This run uses the IHP SG13G2 PDK with a modified .lib file. The gates' delay, capacitance and power values were changed, so the results differ from those of the original IHP SG13G2. The other PDK files (.lef, .gds, wire RC) are unchanged.

**src/rtl/ram_block_copier.sv**
```systemverilog
// ram_block_copier
// ----------------
// Copies a block of 16-bit words inside an external single-port ram512.
// The RAM read port is combinational: ram_out reflects ram_address within the
// same cycle. Each copied word takes two cycles: a READ that captures ram_out,
// then a WRITE that stores it. Addresses are 9 bits and wrap modulo 512.
//
// Optional feature: define RAM_FILL_EN to enable fill mode. In fill mode the
// block writes fill_value to every destination word, one word per cycle.
// Without the macro, fill and fill_value are accepted but ignored, and every
// transfer is a copy.
//
// Handshake: start is a level sampled only while the block is idle. A transfer
// runs to completion (or until reset), and done pulses for exactly one cycle
// when it ends. busy is high only while words are being read or written.
// start is ignored at every other time. All request inputs are latched at the
// start edge, so later changes on them do not affect the running transfer.
//
// Ports:
//   clk         rising-edge clock, shared with the RAM
//   rst_n       asynchronous active-low reset
//   start       transfer request, sampled in IDLE only
//   src_addr    first source word address
//   dst_addr    first destination word address
//   count       word count, 0..512 (larger values saturate to 512)
//   fill        fill-mode select (RAM_FILL_EN only)
//   fill_value  fill word (RAM_FILL_EN only)
//   busy        high in READ and WRITE
//   done        one-cycle completion pulse
//   ram_address RAM address
//   ram_in      RAM write data
//   ram_load    RAM write enable
//   ram_out     RAM read data (combinational from ram_address)

module ram_block_copier (
  input  logic        clk,
  input  logic        rst_n,
  input  logic        start,
  input  logic [8:0]  src_addr,
  input  logic [8:0]  dst_addr,
  input  logic [9:0]  count,
  input  logic        fill,
  input  logic [15:0] fill_value,
  output logic        busy,
  output logic        done,
  output logic [8:0]  ram_address,
  output logic [15:0] ram_in,
  output logic        ram_load,
  input  logic [15:0] ram_out
);

  typedef enum logic [1:0] {
    S_IDLE  = 2'd0,
    S_READ  = 2'd1,
    S_WRITE = 2'd2,
    S_DONE  = 2'd3
  } state_t;

  state_t      state_q, state_d;
  logic [8:0]  src_ptr_q, src_ptr_d;
  logic [8:0]  dst_ptr_q, dst_ptr_d;
  logic [9:0]  remaining_q, remaining_d;
  logic [15:0] data_q, data_d;
  logic        mode_q, mode_d;   // 1 = fill, 0 = copy

  logic [9:0]  count_sat;
  logic        fill_sel;

  assign count_sat = (count > 10'd512) ? 10'd512 : count;

`ifdef RAM_FILL_EN
  assign fill_sel = fill;
`else
  // Fill mode is compiled out: the fill port is kept but has no effect.
  logic unused_fill;
  assign fill_sel    = 1'b0;
  assign unused_fill = fill;
`endif

  always_ff @(posedge clk or negedge rst_n) begin
    if (!rst_n) begin
      state_q     <= S_IDLE;
      src_ptr_q   <= 9'd0;
      dst_ptr_q   <= 9'd0;
      remaining_q <= 10'd0;
      data_q      <= 16'd0;
      mode_q      <= 1'b0;
    end else begin
      state_q     <= state_d;
      src_ptr_q   <= src_ptr_d;
      dst_ptr_q   <= dst_ptr_d;
      remaining_q <= remaining_d;
      data_q      <= data_d;
      mode_q      <= mode_d;
    end
  end

  always_comb begin
    state_d     = state_q;
    src_ptr_d   = src_ptr_q;
    dst_ptr_d   = dst_ptr_q;
    remaining_d = remaining_q;
    data_d      = data_q;
    mode_d      = mode_q;
    busy        = 1'b0;
    done        = 1'b0;
    ram_address = 9'd0;
    ram_in      = 16'd0;
    ram_load    = 1'b0;

    case (state_q)
      S_IDLE: begin
        if (start) begin
          src_ptr_d   = src_addr;
          dst_ptr_d   = dst_addr;
          remaining_d = count_sat;
          mode_d      = fill_sel;
          // The fill word is parked in data_q so WRITE drives ram_in from one
          // register in both modes and later fill_value changes are ignored.
          if (fill_sel) begin
            data_d = fill_value;
          end
          if (count_sat == 10'd0) begin
            state_d = S_DONE;
          end else if (fill_sel) begin
            state_d = S_WRITE;
          end else begin
            state_d = S_READ;
          end
        end
      end

      S_READ: begin
        busy        = 1'b1;
        ram_address = src_ptr_q;
        data_d      = ram_out;
        state_d     = S_WRITE;
      end

      S_WRITE: begin
        busy        = 1'b1;
        ram_address = dst_ptr_q;
        ram_in      = data_q;
        ram_load    = 1'b1;
        // 9-bit pointers wrap naturally from 511 to 0.
        src_ptr_d   = src_ptr_q + 9'd1;
        dst_ptr_d   = dst_ptr_q + 9'd1;
        remaining_d = remaining_q - 10'd1;
        if (remaining_q == 10'd1) begin
          state_d = S_DONE;
        end else if (mode_q) begin
          state_d = S_WRITE;
        end else begin
          state_d = S_READ;
        end
      end

      S_DONE: begin
        done    = 1'b1;
        state_d = S_IDLE;
      end

      default: begin
        state_d = S_IDLE;
      end
    endcase
  end

endmodule
```
**config.mk**
```make
export PLATFORM = ihp-sg13g2
export DESIGN_NAME = ram_block_copier
export DESIGN_NICKNAME = d
export VERILOG_FILES = /design/src/rtl/ram_block_copier.sv
export SDC_FILE = /design/constraint.sdc
export NUM_CORES = 1
export LEC_CHECK = 0
export BUFFER_PORTS_ARGS = -buffer_cell sg13g2_buf_4
export CAP_MARGIN = 20
export CORE_MARGIN = 24
export CORE_UTILIZATION = 35
export CTS_CLUSTER_DIAMETER = 60
export DETAILED_ROUTE_END_ITERATION = 16
export HOLD_SLACK_MARGIN = 0.15
export LIB_FILES = /design/modified/sg13g2_stdcell_typ_1p20V_25C.lib
export SYNTH_ARGS = -nofsm -noshare
export SYNTH_HDL_FRONTEND = slang
export SYNTH_SLANG_ARGS = --single-unit
```
**constraint.sdc**
```tcl
create_clock -name clk -period 1.38 [get_ports clk]
set_input_delay 0.069 -clock clk [delete_from_list [all_inputs] [get_ports clk]]
set_output_delay 0.069 -clock clk [all_outputs]
set_load 0.02 [all_outputs]
```
**ihp-sg13g2_excerpts/config.mk**
```make
# From ihp-sg13g2/config.mk (excerpt)
# The design's config.mk overrides what is set with ?=.
export DONT_USE_CELLS += \
sg13g2_lgcp_1 \
sg13g2_sighold \
sg13g2_slgcp_1 \
sg13g2_dfrbp_2
export IO_PLACER_V ?= Metal2
export IO_PLACER_H ?= Metal3
export CORE_MARGIN ?= 17.5
export PLACE_DENSITY ?= 0.65
export MIN_ROUTING_LAYER    ?= Metal2
export MAX_ROUTING_LAYER    ?= Metal5
```
**ihp-sg13g2_excerpts/tech.lef**
```lef
# From ihp-sg13g2/lef/sg13g2_tech.lef (excerpt)
LAYER Metal2
  TYPE ROUTING ;
  DIRECTION VERTICAL ;
  PITCH 0.48 ;
  WIDTH 0.20 ;
END Metal2
LAYER Metal3
  TYPE ROUTING ;
  DIRECTION HORIZONTAL ;
  PITCH 0.42 ;
  WIDTH 0.20 ;
END Metal3
LAYER Metal4
  TYPE ROUTING ;
  DIRECTION VERTICAL ;
  PITCH 0.48 ;
  WIDTH 0.20 ;
END Metal4
LAYER Metal5
  TYPE ROUTING ;
  DIRECTION HORIZONTAL ;
  PITCH 0.42 ;
  WIDTH 0.20 ;
END Metal5
# From ihp-sg13g2/lef/sg13g2_stdcell.lef (excerpt)
SITE CoreSite
  CLASS CORE ;
  SIZE 0.48 BY 3.78 ;
END CoreSite
```
**ihp-sg13g2_excerpts/setRC.tcl**
```tcl
# From ihp-sg13g2/setRC.tcl (excerpt)
# kohm/um and pF/um, for estimates until the routed wires are extracted.
set_layer_rc -layer Metal2 -resistance 2.53519E-03 -capacitance 1.69121E-04
set_layer_rc -layer Metal3 -resistance 1.54329E-03 -capacitance 1.82832E-04
set_layer_rc -layer Metal4 -resistance 6.31424E-04 -capacitance 1.66454E-04
set_layer_rc -layer Metal5 -resistance 6.84051E-04 -capacitance 8.57431E-05
set_wire_rc -signal -resistance 2.07259E-03 -capacitance 1.73072E-04
set_wire_rc -clock -resistance 2.48603E-03 -capacitance 1.44812E-04
```
**ihp-sg13g2_excerpts/modified/cells.lib**
```liberty
/* modified .lib: these are not the original PDK's values */
/* An excerpt, not the whole library; the values are the modified ones that the flow read. Cells:
   for some kinds of gate, the type with the most total area after synthesis of the first run. It
   also covers part of the worst setup path after layout of the first run. Delay tables are given
   for some arcs of that path, cut to the rows and columns near its slews and loads. Further tables
   are examples, with their first few index points only. Everything else is left out. */
/* /design/modified/sg13g2_stdcell_typ_1p20V_25C.lib (modified) */
library (sg13g2_stdcell_typ_1p20V_25C) {
  delay_model : table_lookup;
  capacitive_load_unit (1,pf);
  leakage_power_unit : "1pW";
  time_unit : "1ns";
  voltage_unit : "1V";
  input_threshold_pct_fall : 50;
  input_threshold_pct_rise : 50;
  nom_voltage : 1.2;
  output_threshold_pct_fall : 50;
  output_threshold_pct_rise : 50;
  slew_lower_threshold_pct_fall : 20;
  slew_lower_threshold_pct_rise : 20;
  slew_upper_threshold_pct_fall : 80;
  slew_upper_threshold_pct_rise : 80;
  power_lut_template (POWER_7x7ds1) {
    variable_1 : input_transition_time;
    variable_2 : total_output_net_capacitance;
  }
  lu_table_template (TIMING_DELAY_7x7ds1) {
    variable_1 : input_net_transition;
    variable_2 : total_output_net_capacitance;
  }
  power_lut_template (passive_POWER_7x1ds1) {
    variable_1 : input_transition_time;
  }
  cell (sg13g2_a22oi_1) {
    area : 10.8486;
    cell_leakage_power : 69.4325;
    pin (Y) {
      direction : "output";
      function : "!((A1*A2)+(B1*B2))";
      timing () {
        related_pin : "A1";
        timing_sense : negative_unate;
        timing_type : combinational;
        cell_rise (TIMING_DELAY_7x7ds1) {
          index_1 ("0.0186, 0.0966, 0.174");
          index_2 ("0.001, 0.0234");
          values ( \
            "0.048127, 0.165139", \
            "0.0730049, 0.194782", \
            "0.0877989, 0.219455" \
          );
        }
      }
    }
    pin (A1) {
      direction : "input";
      capacitance : 0.00400366;
    }
    pin (A2) {
      direction : "input";
      capacitance : 0.00399344;
    }
    pin (B1) {
      direction : "input";
      capacitance : 0.00391885;
    }
    pin (B2) {
      direction : "input";
      capacitance : 0.00388985;
    }
  }
  cell (sg13g2_and2_1) {
    area : 9.072;
    cell_leakage_power : 111.464;
    pin (X) {
      direction : "output";
      function : "(A*B)";
      timing () {
        related_pin : "A";
        timing_sense : positive_unate;
        timing_type : combinational;
        cell_rise (TIMING_DELAY_7x7ds1) {
          index_1 ("0.0186, 0.0966");
          index_2 ("0.001, 0.0234, 0.039");
          values ( \
            "0.0397785, 0.0810492, 0.107271", \
            "0.0590923, 0.100947, 0.127123" \
          );
        }
      }
    }
    pin (A) {
      direction : "input";
      capacitance : 0.00287309;
    }
    pin (B) {
      direction : "input";
      capacitance : 0.00286582;
    }
  }
  cell (sg13g2_buf_1) {
    area : 7.2576;
    cell_leakage_power : 78.3251;
    pin (X) {
      direction : "output";
      function : "A";
      timing () {
        related_pin : "A";
        timing_sense : positive_unate;
        timing_type : combinational;
        cell_rise (TIMING_DELAY_7x7ds1) {
          index_1 ("0.0186, 0.0966, 0.174");
          index_2 ("0.0234, 0.039");
          values ( \
            "0.107243, 0.147769", \
            "0.138782, 0.179374", \
            "0.158824, 0.199339" \
          );
        }
      }
    }
    pin (A) {
      direction : "input";
      capacitance : 0.00219549;
    }
  }
  cell (sg13g2_buf_2) {
    area : 9.072;
    pin (X) {
      direction : "output";
      function : "A";
      timing () {
        related_pin : "A";
        timing_sense : positive_unate;
        timing_type : combinational;
        cell_rise (TIMING_DELAY_7x7ds1) {
          index_1 ("0.0966, 0.174");
          index_2 ("0.001, 0.0468, 0.078");
          values ( \
            "0.0869628, 0.153192, 0.193849", \
            "0.109492, 0.177099, 0.217818" \
          );
        }
      }
    }
    pin (A) {
      direction : "input";
      capacitance : 0.00254068;
    }
  }
  cell (sg13g2_buf_4) {
    area : 14.5152;
    pin (X) {
      direction : "output";
      function : "A";
      timing () {
        related_pin : "A";
        timing_sense : positive_unate;
        timing_type : combinational;
        cell_rise (TIMING_DELAY_7x7ds1) {
          index_1 ("0.0186, 0.0966");
          index_2 ("0.001, 0.0936");
          values ( \
            "0.0659023, 0.136219", \
            "0.104683, 0.176099" \
          );
        }
      }
    }
    pin (A) {
      direction : "input";
      capacitance : 0.00359109;
    }
  }
  cell (sg13g2_dfrbpq_1) {
    area : 48.9888;
    cell_leakage_power : 239.943;
    pin (Q) {
      direction : "output";
      function : "IQ";
      timing () {
        related_pin : "CLK";
        timing_sense : non_unate;
        timing_type : rising_edge;
        cell_rise (TIMING_DELAY_7x7ds1) {
          index_1 ("0.0186, 0.0966, 0.174");
          index_2 ("0.001, 0.0234, 0.039");
          values ( \
            "0.15006, 0.212694, 0.254277", \
            "0.186128, 0.249314, 0.291009", \
            "0.21077, 0.27384, 0.315524" \
          );
        }
      }
    }
    pin (CLK) {
      direction : "input";
      capacitance : 0.0026312;
      internal_power () {
        rise_power (passive_POWER_7x1ds1) {
          index_1 ("0.0186, 0.0966");
          values ( \
            "0.0102735, 0.00991427" \
          );
        }
      }
    }
    pin (D) {
      direction : "input";
      capacitance : 0.00134864;
    }
    pin (RESET_B) {
      direction : "input";
      capacitance : 0.00483233;
    }
    ff (IQ,IQN) {
      clear : "RESET_B'";
      clocked_on : "CLK";
      next_state : "D";
    }
  }
  cell (sg13g2_inv_1) {
    area : 5.4432;
    cell_leakage_power : 40.9521;
    pin (Y) {
      direction : "output";
      function : "!(A)";
      timing () {
        related_pin : "A";
        timing_sense : negative_unate;
        timing_type : combinational;
        cell_rise (TIMING_DELAY_7x7ds1) {
          index_1 ("0.0186, 0.0966");
          index_2 ("0.0234, 0.039, 0.0648, 0.108");
          values ( \
            "0.053485, 0.0807263, 0.125694, 0.20091", \
            "0.0802488, 0.108575, 0.153689, 0.228972" \
          );
        }
      }
    }
    pin (A) {
      direction : "input";
      capacitance : 0.00266673;
    }
  }
  cell (sg13g2_mux2_1) {
    area : 18.144;
    cell_leakage_power : 96.0722;
    pin (X) {
      direction : "output";
      function : "(!S*A0)+(S*A1)";
      timing () {
        related_pin : "A0";
        timing_sense : positive_unate;
        timing_type : combinational;
        cell_rise (TIMING_DELAY_7x7ds1) {
          index_1 ("0.0186, 0.0966");
          index_2 ("0.001, 0.0234, 0.039");
          values ( \
            "0.0730967, 0.138437, 0.179507", \
            "0.105955, 0.171603, 0.212762" \
          );
        }
      }
      internal_power () {
        related_pin : "S";
        rise_power (POWER_7x7ds1) {
          index_1 ("0.0186, 0.0966");
          index_2 ("0.001, 0.0234");
          values ( \
            "0.00971214, 0.0101194", \
            "0.00961441, 0.010001" \
          );
        }
      }
    }
    pin (A0) {
      direction : "input";
      capacitance : 0.00350349;
    }
    pin (A1) {
      direction : "input";
      capacitance : 0.00363461;
    }
    pin (S) {
      direction : "input";
      capacitance : 0.00636339;
    }
  }
  cell (sg13g2_nand2b_1) {
    area : 9.072;
    pin (Y) {
      direction : "output";
      function : "!(!A_N*B)";
      timing () {
        related_pin : "B";
        timing_sense : negative_unate;
        timing_type : combinational;
        cell_fall (TIMING_DELAY_7x7ds1) {
          index_1 ("0.0186, 0.0966, 0.174, 0.3294");
          index_2 ("0.001, 0.0234");
          values ( \
            "0.0352055, 0.123231", \
            "0.0568873, 0.156208", \
            "0.0701461, 0.184913", \
            "0.087427, 0.232286" \
          );
        }
      }
    }
    pin (A_N) {
      direction : "input";
      capacitance : 0.00251124;
    }
    pin (B) {
      direction : "input";
      capacitance : 0.00338841;
    }
  }
  cell (sg13g2_nand3_1) {
    area : 9.072;
    cell_leakage_power : 52.3109;
    pin (Y) {
      direction : "output";
      function : "!(A*B*C)";
    }
    pin (A) {
      direction : "input";
      capacitance : 0.00322534;
    }
    pin (B) {
      direction : "input";
      capacitance : 0.00337063;
    }
    pin (C) {
      direction : "input";
      capacitance : 0.00333667;
    }
  }
  cell (sg13g2_nor2_1) {
    area : 7.2576;
    cell_leakage_power : 53.071;
    pin (Y) {
      direction : "output";
      function : "!(A+B)";
      timing () {
        related_pin : "A";
        timing_sense : negative_unate;
        timing_type : combinational;
        cell_rise (TIMING_DELAY_7x7ds1) {
          index_1 ("0.0186, 0.0966");
          index_2 ("0.001, 0.0234, 0.039");
          values ( \
            "0.0444648, 0.183292, 0.278458", \
            "0.0695472, 0.216282, 0.311768" \
          );
        }
      }
    }
    pin (A) {
      direction : "input";
      capacitance : 0.00422655;
    }
    pin (B) {
      direction : "input";
      capacitance : 0.00405749;
    }
  }
  cell (sg13g2_o21ai_1) {
    area : 9.072;
    cell_leakage_power : 46.8568;
    pin (Y) {
      direction : "output";
      function : "!((A1+A2)*B1)";
      timing () {
        related_pin : "A1";
        timing_sense : negative_unate;
        timing_type : combinational;
        cell_rise (TIMING_DELAY_7x7ds1) {
          index_1 ("0.0186, 0.0966, 0.174");
          index_2 ("0.001, 0.0234, 0.039");
          values ( \
            "0.0487943, 0.163248, 0.241618", \
            "0.0696043, 0.186903, 0.265481", \
            "0.0831353, 0.207148, 0.286013" \
          );
        }
      }
      internal_power () {
        related_pin : "B1";
        rise_power (POWER_7x7ds1) {
          index_1 ("0.0186, 0.0966, 0.174");
          index_2 ("0.001, 0.0234, 0.039");
          values ( \
            "0.00233029, 0.00303695, 0.00302646", \
            "0.00211926, 0.00271218, 0.0027658", \
            "0.00232328, 0.00251313, 0.00270076" \
          );
        }
      }
    }
    pin (A1) {
      direction : "input";
      capacitance : 0.00380985;
    }
    pin (A2) {
      direction : "input";
      capacitance : 0.00377488;
    }
    pin (B1) {
      direction : "input";
      capacitance : 0.00362688;
    }
  }
  cell (sg13g2_or2_1) {
    area : 9.072;
    pin (X) {
      direction : "output";
      function : "(A+B)";
      timing () {
        related_pin : "A";
        timing_sense : positive_unate;
        timing_type : combinational;
        cell_rise (TIMING_DELAY_7x7ds1) {
          index_1 ("0.0966, 0.174");
          index_2 ("0.001, 0.0234");
          values ( \
            "0.0757596, 0.129623", \
            "0.0951726, 0.14974" \
          );
        }
      }
    }
    pin (A) {
      direction : "input";
      capacitance : 0.00286375;
    }
    pin (B) {
      direction : "input";
      capacitance : 0.00266466;
    }
  }
  cell (sg13g2_or3_1) {
    area : 12.7008;
    cell_leakage_power : 80.4692;
    pin (X) {
      direction : "output";
      function : "(A+B+C)";
    }
    pin (A) {
      direction : "input";
      capacitance : 0.00300931;
    }
    pin (B) {
      direction : "input";
      capacitance : 0.00293205;
    }
    pin (C) {
      direction : "input";
      capacitance : 0.00278757;
    }
  }
}
```
(results with the modified .lib)
; ---- Word level (Yosys, flattened, before mapping)
; Cells that the tools add are included.
[word_totals]
out_inout_bits = 28
wordCells = 35
regBits = 46
input_bits = 64
[op_classes]
addsub = 3
reduce_logical = 5
n_eq_ne = 5
muxes = 16
order_cmp = 1
[op_table]
columns = cell, n
row1 = 9-bit one-hot mux with 2 select lines, 3
row2 = 10-bit two-way mux, 2
row3 = 10-bit one-hot mux with 2 select lines, 1
row4 = "9-bit by 1-bit adder with 9-bit output, second input constant", 2
row5 = 9-bit two-way mux, 2
row6 = 16-bit two-way mux, 1
row7 = "10-bit by 1-bit equality test with 1-bit output, second input constant", 1
row8 = "10-bit > comparator, second input constant", 1
row9 = 10-bit logical NOT, 1
row10 = "10-bit by 1-bit subtractor with 10-bit output, second input constant", 1
row11 = 2-bit one-hot mux with 4 select lines, 1
row12 = 2-bit two-way mux, 3
row13 = "2-bit equality test, second input constant", 2
row14 = 1-bit two-way mux, 3
row15 = "2-bit by 1-bit equality test with 1-bit output, second input constant", 1
row16 = 2-bit logical NOT, 1
row17 = "2-bit != test, second input constant", 1
row18 = 2-bit AND reduction, 1
row19 = 2-bit nonzero test, 1
row20 = 2-bit OR reduction, 1

; ---- Logic depth before layout (Yosys ltp)
; Gate-level depths: netlist of the first run.
[logic_depth]
ltp_word = 6
depth_mapped = 7
mapped_depth_nobuf = 5

; ---- Worst setup path after synthesis of the first run
; No wires, ideal clock.
[synth_path]
path_type = reg-to-reg
startpoint = register remaining_q[0]
endpoint = register remaining_q[6]
required_ps = 1258
synth_period_minus_slack_ps = 972
t_arrival_ps = 850
slack_ps = 408
setup_ps = 122
path_stages_with_launch = 5
n_path_buf = 0
path_cell_list = dfrbpq_1 > nor4_2 > nor2b_2 > a21oi_1 > nor3_2
[synth_between]
elab_chain_cells = 2
[synth_rtl]
columns = element, line_no
row1 = start: declaration, 62  ; logic [9:0] remaining_q, remaining_d;
row2 = start signal: assignment, 92  ; remaining_q <= remaining_d;
row3 = 10-bit by 1-bit subtractor with 10-bit output, 148  ; remaining_d = remaining_q - 10'd1;
row4 = 10-bit one-hot mux with 2 select lines, 111  ; case (state_q)
; No other way between the ends.
; A chain may end at the register's enable or synchronous reset.

; ---- Worst setup path in the final report of the first run
[layout_path]
startpoint = register state_q[1]
endpoint = output port busy
[layout_between]
elab_chain_cells = 3
word_cells_on_any_way = 4
cone_classes = eq/ne: 2 / mux: 1 / reduce/logical: 1
[layout_rtl]
columns = element, line_no
row1 = start: declaration, 59  ; state_t state_q, state_d;
row2 = start signal: assignment, 89  ; state_q <= state_d;
row3 = 2-bit equality test or 2-bit by 1-bit equality test with 1-bit output (tied branches), 111
row4 = 2-bit OR reduction (no source line) (*), n/a
row5 = 1-bit two-way mux (*), 111
row6 = end: declaration, 44  ; output logic busy,
; Every way passes the cells marked *; elsewhere a longest branch is shown, timed or not.

; ---- The excerpt's cells in the synthesized netlist of the first run
[synth_cell_usage]
columns = lib_cell, n, area_um2
row1 = dfrbpq_1, 46, 2253.5
row2 = mux2_1, 18, 326.6
row3 = o21ai_1, 27, 244.9
row4 = a22oi_1, 21, 227.8
row5 = nand3_1, 19, 172.4
row6 = nor2_1, 23, 166.9
row7 = and2_1, 18, 163.3
row8 = inv_1, 25, 136.1
row9 = nand2b_1, 9, 81.6
row10 = buf_1, 11, 79.8
row11 = or3_1, 6, 76.2
row12 = buf_2, 8, 72.6
row13 = buf_4, 2, 29.0
row14 = or2_1, 2, 18.1
row15 = types not in the excerpt (14), 76, 796.5
row16 = total, 311, 4845.5

; ---- Worst setup path after layout of the first run, arc by arc
; With extracted wires. A load is pins plus wire; the timer also models wire resistance, so a delay can differ from the table's value at that load.
[layout_path_start]
path_type = reg-to-output
launch_clock_arrival_ns = 0.2080
[layout_arcs]
columns = lib_cell, arc, edge_in_out, wire_delay_in_ns, input_slew_ns, load_pF, arc_delay_ns, out_arrival_ns
row1 = dfrbpq_1, CLK -> Q, rise -> rise, 0.0000, 0.0427, 0.0326, 0.2483, 0.4563
row2 = nand2b_1, B -> Y, rise -> fall, 0.0002, 0.1319, 0.0064, 0.0886, 0.5452
row3 = inv_1, A -> Y, fall -> rise, 0.0000, 0.0562, 0.0491, 0.1114, 0.6566
row4 = buf_2, A -> X, rise -> rise, 0.0009, 0.1278, 0.0419, 0.1550, 0.8124
row5 = buf_1, A -> X, rise -> rise, 0.0012, 0.0890, 0.0308, 0.1549, 0.9685
row6 = or2_1, A -> X, rise -> rise, 0.0001, 0.1221, 0.0076, 0.0980, 1.0666
row7 = buf_4, A -> X, rise -> rise, 0.0001, 0.0376, 0.0262, 0.0943, 1.1610
[layout_path_end]
t_arrival_ns = 1.1617
required_ns = 1.3110
slack_ns = 0.1493

(results with the modified .lib)
==> results.py, run 1 <==
metrics = {
    "sta": {
        "finClkSkew_ps": 3.686,
        "fmax_mhz": 812.6,
        "fin_crit_sh": 0.8918,
        "max_slew.worst_pin.slew_ps": 316.4,
        "finalSetupViolCount": 0,
        "hold_slack_ps": 153.9,
        "max_slew_margin": 0.8738,
        "min_period_ps": 1231,
        "finalMaxSlewViolations": 0,
        "drv_fanout": 0,
        "rsz0062_at_grt": "false",
        "finalHoldViolCount": 0,
        "tns_ps": 0,
    },
    "drt": {
        "wl_um": 12440,
        "drt-initial-drc-count": 181,
        "viasPerCell": 6.257,
        "wire_per_inst_um": 27.52,
        "dr.pass1.iters": 4,
        "ant_nets": 0,
        "via_count": 2828,
        "drc": 0,
    },
    "global_routing": {
        "grt_overflow_total": 0,
        "grt_max_degree": 9,
        "antenna_found_initial": 0,
        "grt_usage": 0.06112,
        "grt_pass1_vias": 2908,
        "grt_pass1_wl_um": 19550,
    },
    "logic_synthesis": {
        "synthCells": 311,
        "ys_seq_area_frac": 0.4651,
        "synth_compound_area_frac": 0.1522,
        "synth_top_area_frac": 0.4651,
        "synth_comb_area_leader": "simple AND/OR/NAND/NOR gates",
        "synth-simple-area-share": 0.2498,
        "synthDistinctLibCells": 28,
        "synth_area_um2": 4846,
        "synthMuxAreaShare": 0.06740,
        "syn_nets": 375,
        "yosysWarnings": 1,
        "yosys.area_share.xor_xnor": 0,
        "synth_seq_cells": 46,
        "synth_area_leaders": "dfrbpq_1, mux2_1, o21ai_1, a22oi_1, a21oi_1",
        "yosysTopAreaCell": "dfrbpq_1",
        "syn_area_per_cell_um2": 15.58,
    },
    "placed_design": {
        "hpwl_um": 9362,
        "placed_area_um2": 5997,
        "portBuffers": 74,
        "place.gp.congestion": 0.5387,
    },
    "worst_setup_path": {
        "startpoint_type": "flip-flop",
        "crit_start": "state_q[1]$_DFFE_PN0P_",
        "timing.rr.start": "remaining_q[0]$_DFFE_PN0P_",
        "cp_data_arrival_time_ps": 1160,
        "end_kind": "primary output",
        "worstPathRequired_ps": 1310,
        "critical_path_class": "reg2out",
        "cp_max_fo": 8,
    },
    "clock_network": {
        "path_clk_slew_ps": 40,
        "cts_tree": "done",
        "clk_latency_ps": 210,
        "cts_sinks": 46,
        "root_buffer": "buf_4",
        "cts.htree.levels": 3,
        "numCtsBuffers": 9,
        "clock_path_buffers": 2,
        "postCtsSetupRepairBufs": 0,
    },
    "cells_and_area": {
        "area_growth_pct": 40.85,
        "diodes": 0,
        "fin_nets": 516,
        "fin_area_um2": 6826,
        "layout-drive-gt1-share": 0.1991,
    },
    "power_and_ir_drop": {
        "p_leak_nw": 303.0,
        "ir_worst_vdd_mv": 7.554,
        "cellPowerDensity_nw_per_um2": 485.7,
        "p_total_mw": 3.315,
    },
    "die": {
        "num_rows": 30,
        "die_h_um": 165.7,
        "dieArea_um2": 27450,
        "n_tap_cell": 0,
        "io_pins": 92,
        "die_w_um": 165.7,
        "start_util": 0.3634,
        "core_area_um2": 13340,
    },
    "worst_hold_path": {
        "holdCritPathClass": "in2reg",
        "hp-start": "count[9]",
    },
    "status": {
        "status": "complete, no violations",
    },
    "job": {
        "cap_violations": 0,
    },
}
-- cells by family after synthesis --
kind of cell,count (synthesis)
AOI/OAI and AO/OA,74
buffers and inverters,46
DFF,46
muxes,18
and+or+nand+nor,127
-- report_power, final --
part / total, mW / switching, mW / internal, mW
clock: 0.584 / 0.274 / 0.309
sequential: 2.01 / 0.150 / 1.86
combinational: 0.718 / 0.291 / 0.427
-- timing repair --
item | 4_1_cts | 5_1_grt
endpoints found under the hold margin | 41 | 0
setup endpoints to repair | 0 | 4
hold buffers | 42 | 0
gates resized for setup | 0 | 1
-- layer usage --
| metal | GRT usage | routed length, µm | up-vias |
|---|---|---|---|
| Metal5 | 0 | 47 | - |
| Metal4 | 0 | 324 | 2 |
| Metal3 | 0.1042 | 6023 | 76 |
| Metal2 | 0.1444 | 6043 | 1325 |
| Metal1 | - | - | 1425 |
-- layout by cell type, fill, tap and decap left out, types with 19 or more instances in the layout --
cell type	n
nand3_1	19
buf_4	83
inv_1	27
nor2_1	23
a22oi_1	21
a21oi_1	19
dfrbpq_1	46
dlygate4sd3_1	42
buf_1	32
o21ai_1	27
-- registers in the layout, indices dropped and copies added, names as in the netlist --
name	count
state_q	2
remaining_q	10
dst_ptr_q	9
src_ptr_q	9
data_q	16
-- through the flow --
stage	setup WS [ps]	std cells	utilization
6_report	149.3	452	0.5118
5_1_grt	42.29	452	0.5118
4_1_cts	89.62	452	0.5117
3_5_place_dp	254.6	399	0.4497
3_3_place_gp	278.8	399	0.4497
2_1_floorplan	408.4	311	-
-- path summary, 6_finish.rpt --
path	endpoint	slack [ps]	cells past startpoint
max	busy	150	6
min	state_q[1]$_DFFE_PN0P_	150	4
max reg2reg	remaining_q[6]$_DFFE_PN0P_	240	5
min reg2reg	dst_ptr_q[3]$_DFFE_PN0P_	300	2
max in group asynchronous	src_ptr_q[2]$_DFFE_PN0P_	540	4
min in group asynchronous	dst_ptr_q[7]$_DFFE_PN0P_	410	2
-- worst max-delay path, cell delays in order, from the launching register on --
cell and delay, ps:
dfrbpq_1 250, nand2b_1 90, inv_1 110, buf_2 150, buf_1 150, or2_1 100, buf_4 90
-- Yosys cell counts --
library cell	count
mux2_1	18
or2_1	2
a22oi_1	21
buf_1	11
a21o_1	5
nor2b_1	4
o21ai_1	27
and4_1	7
nand4_1	8
buf_4	2
nor3_2	1
nand3_1	19
nand2b_1	9
nor2b_2	1
a221oi_1	2
nor4_1	9
inv_1	25
nand2_1	11
dfrbpq_1	46
buf_2	8
nor4_2	1
a21oi_1	19
nor3_1	6
and2_1	18
nand3b_1	1
nor2_1	23
nor2_2	1
or3_1	6
-- cell type report --
class | instances | area (µm²)
Fill cell | 765 | 6510
Multi-Input combinational cell | 219 | 2275
Sequential cell | 46 | 2253
Timing Repair Buffer | 151 | 2019
Inverter | 25 | 136.1
Clock buffer | 9 | 130.6
Clock inverter | 2 | 10.89
Note: power is estimated with default switching activity, not from simulation.
==> run 2, diff against run 1 <==
Settings changed: REMOVE_ABC_BUFFERS set to 1.
(results with the modified .lib)
==> results.py, run 2 (synthesized netlist as in run 1, its figures left out) <==
metrics = {
    "placed_design": {
        "place.gp.congestion": 0.5137,
        "hpwl_um": 9220,
        "place_ws_ps": 273.2,
        "portBuffers": 74,
        "placed_area_um2": 6027,
        "place_inst": 403,
    },
    "worst_setup_path": {
        "cp_max_fo": 7,
        "max_stage_delay_ps": 380,
        "cpMostUsedCell": "dlygate4sd3_1",
        "slowest_stage": "dlygate4sd3_1",
        "critical_path_class": "in2reg",
        "crit_start": "count[9]",
        "timing.rr.start": "state_q[1]$_DFFE_PN0P_",
        "path_cells": "dlygate4sd3_1 > buf_4 > nor2_1 > dlygate4sd3_1 > nand4_1 > dlygate4sd3_1 > nand3b_1",
        "worstPathRequired_ps": 1480,
        "r2r_slack_ps": 130,
        "end_kind": "flip-flop",
        "startpoint_type": "input port",
        "cp_data_arrival_time_ps": 1430,
    },
    "clock_network": {
        "numCtsBuffers": 9,
        "clock_path_buffers": 2,
        "root_buffer": "buf_4",
        "cts_sinks": 46,
        "cts_tree": "done",
        "postCtsSetupRepairBufs": 0,
        "cts.htree.levels": 3,
        "clk_latency_ps": 210,
        "path_clk_slew_ps": 40,
    },
    "sta": {
        "max_slew_margin": 0.8728,
        "max_slew.worst_pin.slew_ps": 318.9,
        "hold_slack_ps": 167.3,
        "fmax_mhz": 749.8,
        "rsz0062_at_grt": "false",
        "min_period_ps": 1334,
        "fin_crit_sh": 0.9664,
        "finClkSkew_ps": 5.587,
        "drv_fanout": 0,
        "setup_slack_ps": 46.30,
        "tns_ps": 0,
        "finalMaxSlewViolations": 0,
        "finalHoldViolCount": 0,
        "finalSetupViolCount": 0,
    },
    "drt": {
        "dr.pass1.iters": 4,
        "drt-initial-drc-count": 148,
        "ant_nets": 0,
        "metal3_length_um": 5570,
        "viasPerCell": 6.009,
        "metal4_length_um": 261,
        "drc": 0,
        "wl_um": 12060,
        "metal2_length_um": 6231,
        "wire_per_inst_um": 26.28,
        "via_count": 2758,
    },
    "global_routing": {
        "grt_pass1_vias": 2894,
        "grt_pass1_wl_um": 18990,
        "grt_overflow_total": 0,
        "antenna_found_initial": 0,
        "grt_usage": 0.05947,
        "grt_max_degree": 9,
    },
    "die": {
        "die_h_um": 165.7,
        "dieArea_um2": 27450,
        "num_rows": 30,
        "io_pins": 92,
        "n_tap_cell": 0,
        "start_util": 0.3634,
        "core_area_um2": 13340,
        "die_w_um": 165.7,
    },
    "power_and_ir_drop": {
        "p_leak_nw": 300.2,
        "clkPwrFrac": 0.179,
        "power_frac_comb": 0.214,
        "p_sw_mw": 0.7164,
        "cellPowerDensity_nw_per_um2": 480.1,
        "p_total_mw": 3.318,
        "sw_frac_of_total": 0.2159,
        "ir_worst_vdd_mv": 12.24,
        "intPower_mw": 2.601,
        "seqPwrFrac": 0.607,
    },
    "cells_and_area": {
        "fin_nets": 523,
        "utilization": 0.5182,
        "area_growth_pct": 42.61,
        "fillCellCount": 768,
        "fin_area_um2": 6911,
        "top_register": "data_q",
        "final_common_cell": "buf_4",
        "final_cell_mix": "buf_4, dfrbpq_1, dlygate4sd3_1",
        "layout-drive-gt1-share": 0.2004,
        "register_area_um2": 2253,
        "multi_input_area_um2": 2283,
        "largest_reg_flops": 16,
        "final_cells": 459,
        "diodes": 0,
        "reg.largest.list": "data_q x16, remaining_q x10",
    },
    "status": {
        "status": "complete, no violations",
    },
    "worst_hold_path": {
        "holdCritPathClass": "in2reg",
        "hp-start": "src_addr[6]",
    },
    "job": {
        "cap_violations": 0,
    },
}
==> run 2: worst paths after layout <==
check                                             end  cells past startpoint
setup / recovery               state_q[1]$_DFFE_PN0P_                      7
hold / removal               src_ptr_q[6]$_DFFE_PN0P_                      3
setup reg to reg           remaining_q[6]$_DFFE_PN0P_                      6
hold reg to reg              src_ptr_q[4]$_DFFE_PN0P_                      2
max in group asynchronous    src_ptr_q[3]$_DFFE_PN0P_                      4
min in group asynchronous    dst_ptr_q[6]$_DFFE_PN0P_                      2
==> run 2: final cells by class <==
| type | count | share of cell area |
|---|---|---|
| inverter | 25 | 0.01969 |
| sequential | 46 | 0.3261 |
| multi-input combinational | 219 | 0.3303 |
| clock buffer | 9 | 0.01890 |
| clock inverter | 2 | 0.001575 |
| timing repair buffer | 158 | 0.3035 |
==> run 2: what timing repair did <==
action / 4_1_cts / 5_1_grt
hold buffers: 45 / 0
endpoints found under the hold margin: 43 / 0
endpoints found under the setup margin: 0 / 2
resized for setup: 0 / 2
==> run 2: critical path: cells and delay by family <==
kind	cells	cell delay (ps)
buf+inv	4	1150
simple gates	3	210
==> run 2: per-layer routing <==
layer / share of wire / track usage
Metal2: 0.52 / 0.1450
Metal3: 0.46 / 0.09748
Metal4: 0.022 / 0.0004797
Metal5: 0 / 0
==> run 2: power groups by stage <==
| stage | Clock [mW] | Combinational, mW | Sequential (mW) |
|---|---|---|---|
| floorplan | 0 | 0.308 | 1.99 |
| global placement | 0 | 0.614 | 2.02 |
| detailed placement | 0 | 0.623 | 2.03 |
| CTS | 0.608 | 0.718 | 2.01 |
| global route | 0.656 | 0.765 | 2.04 |
| finish | 0.594 | 0.710 | 2.01 |
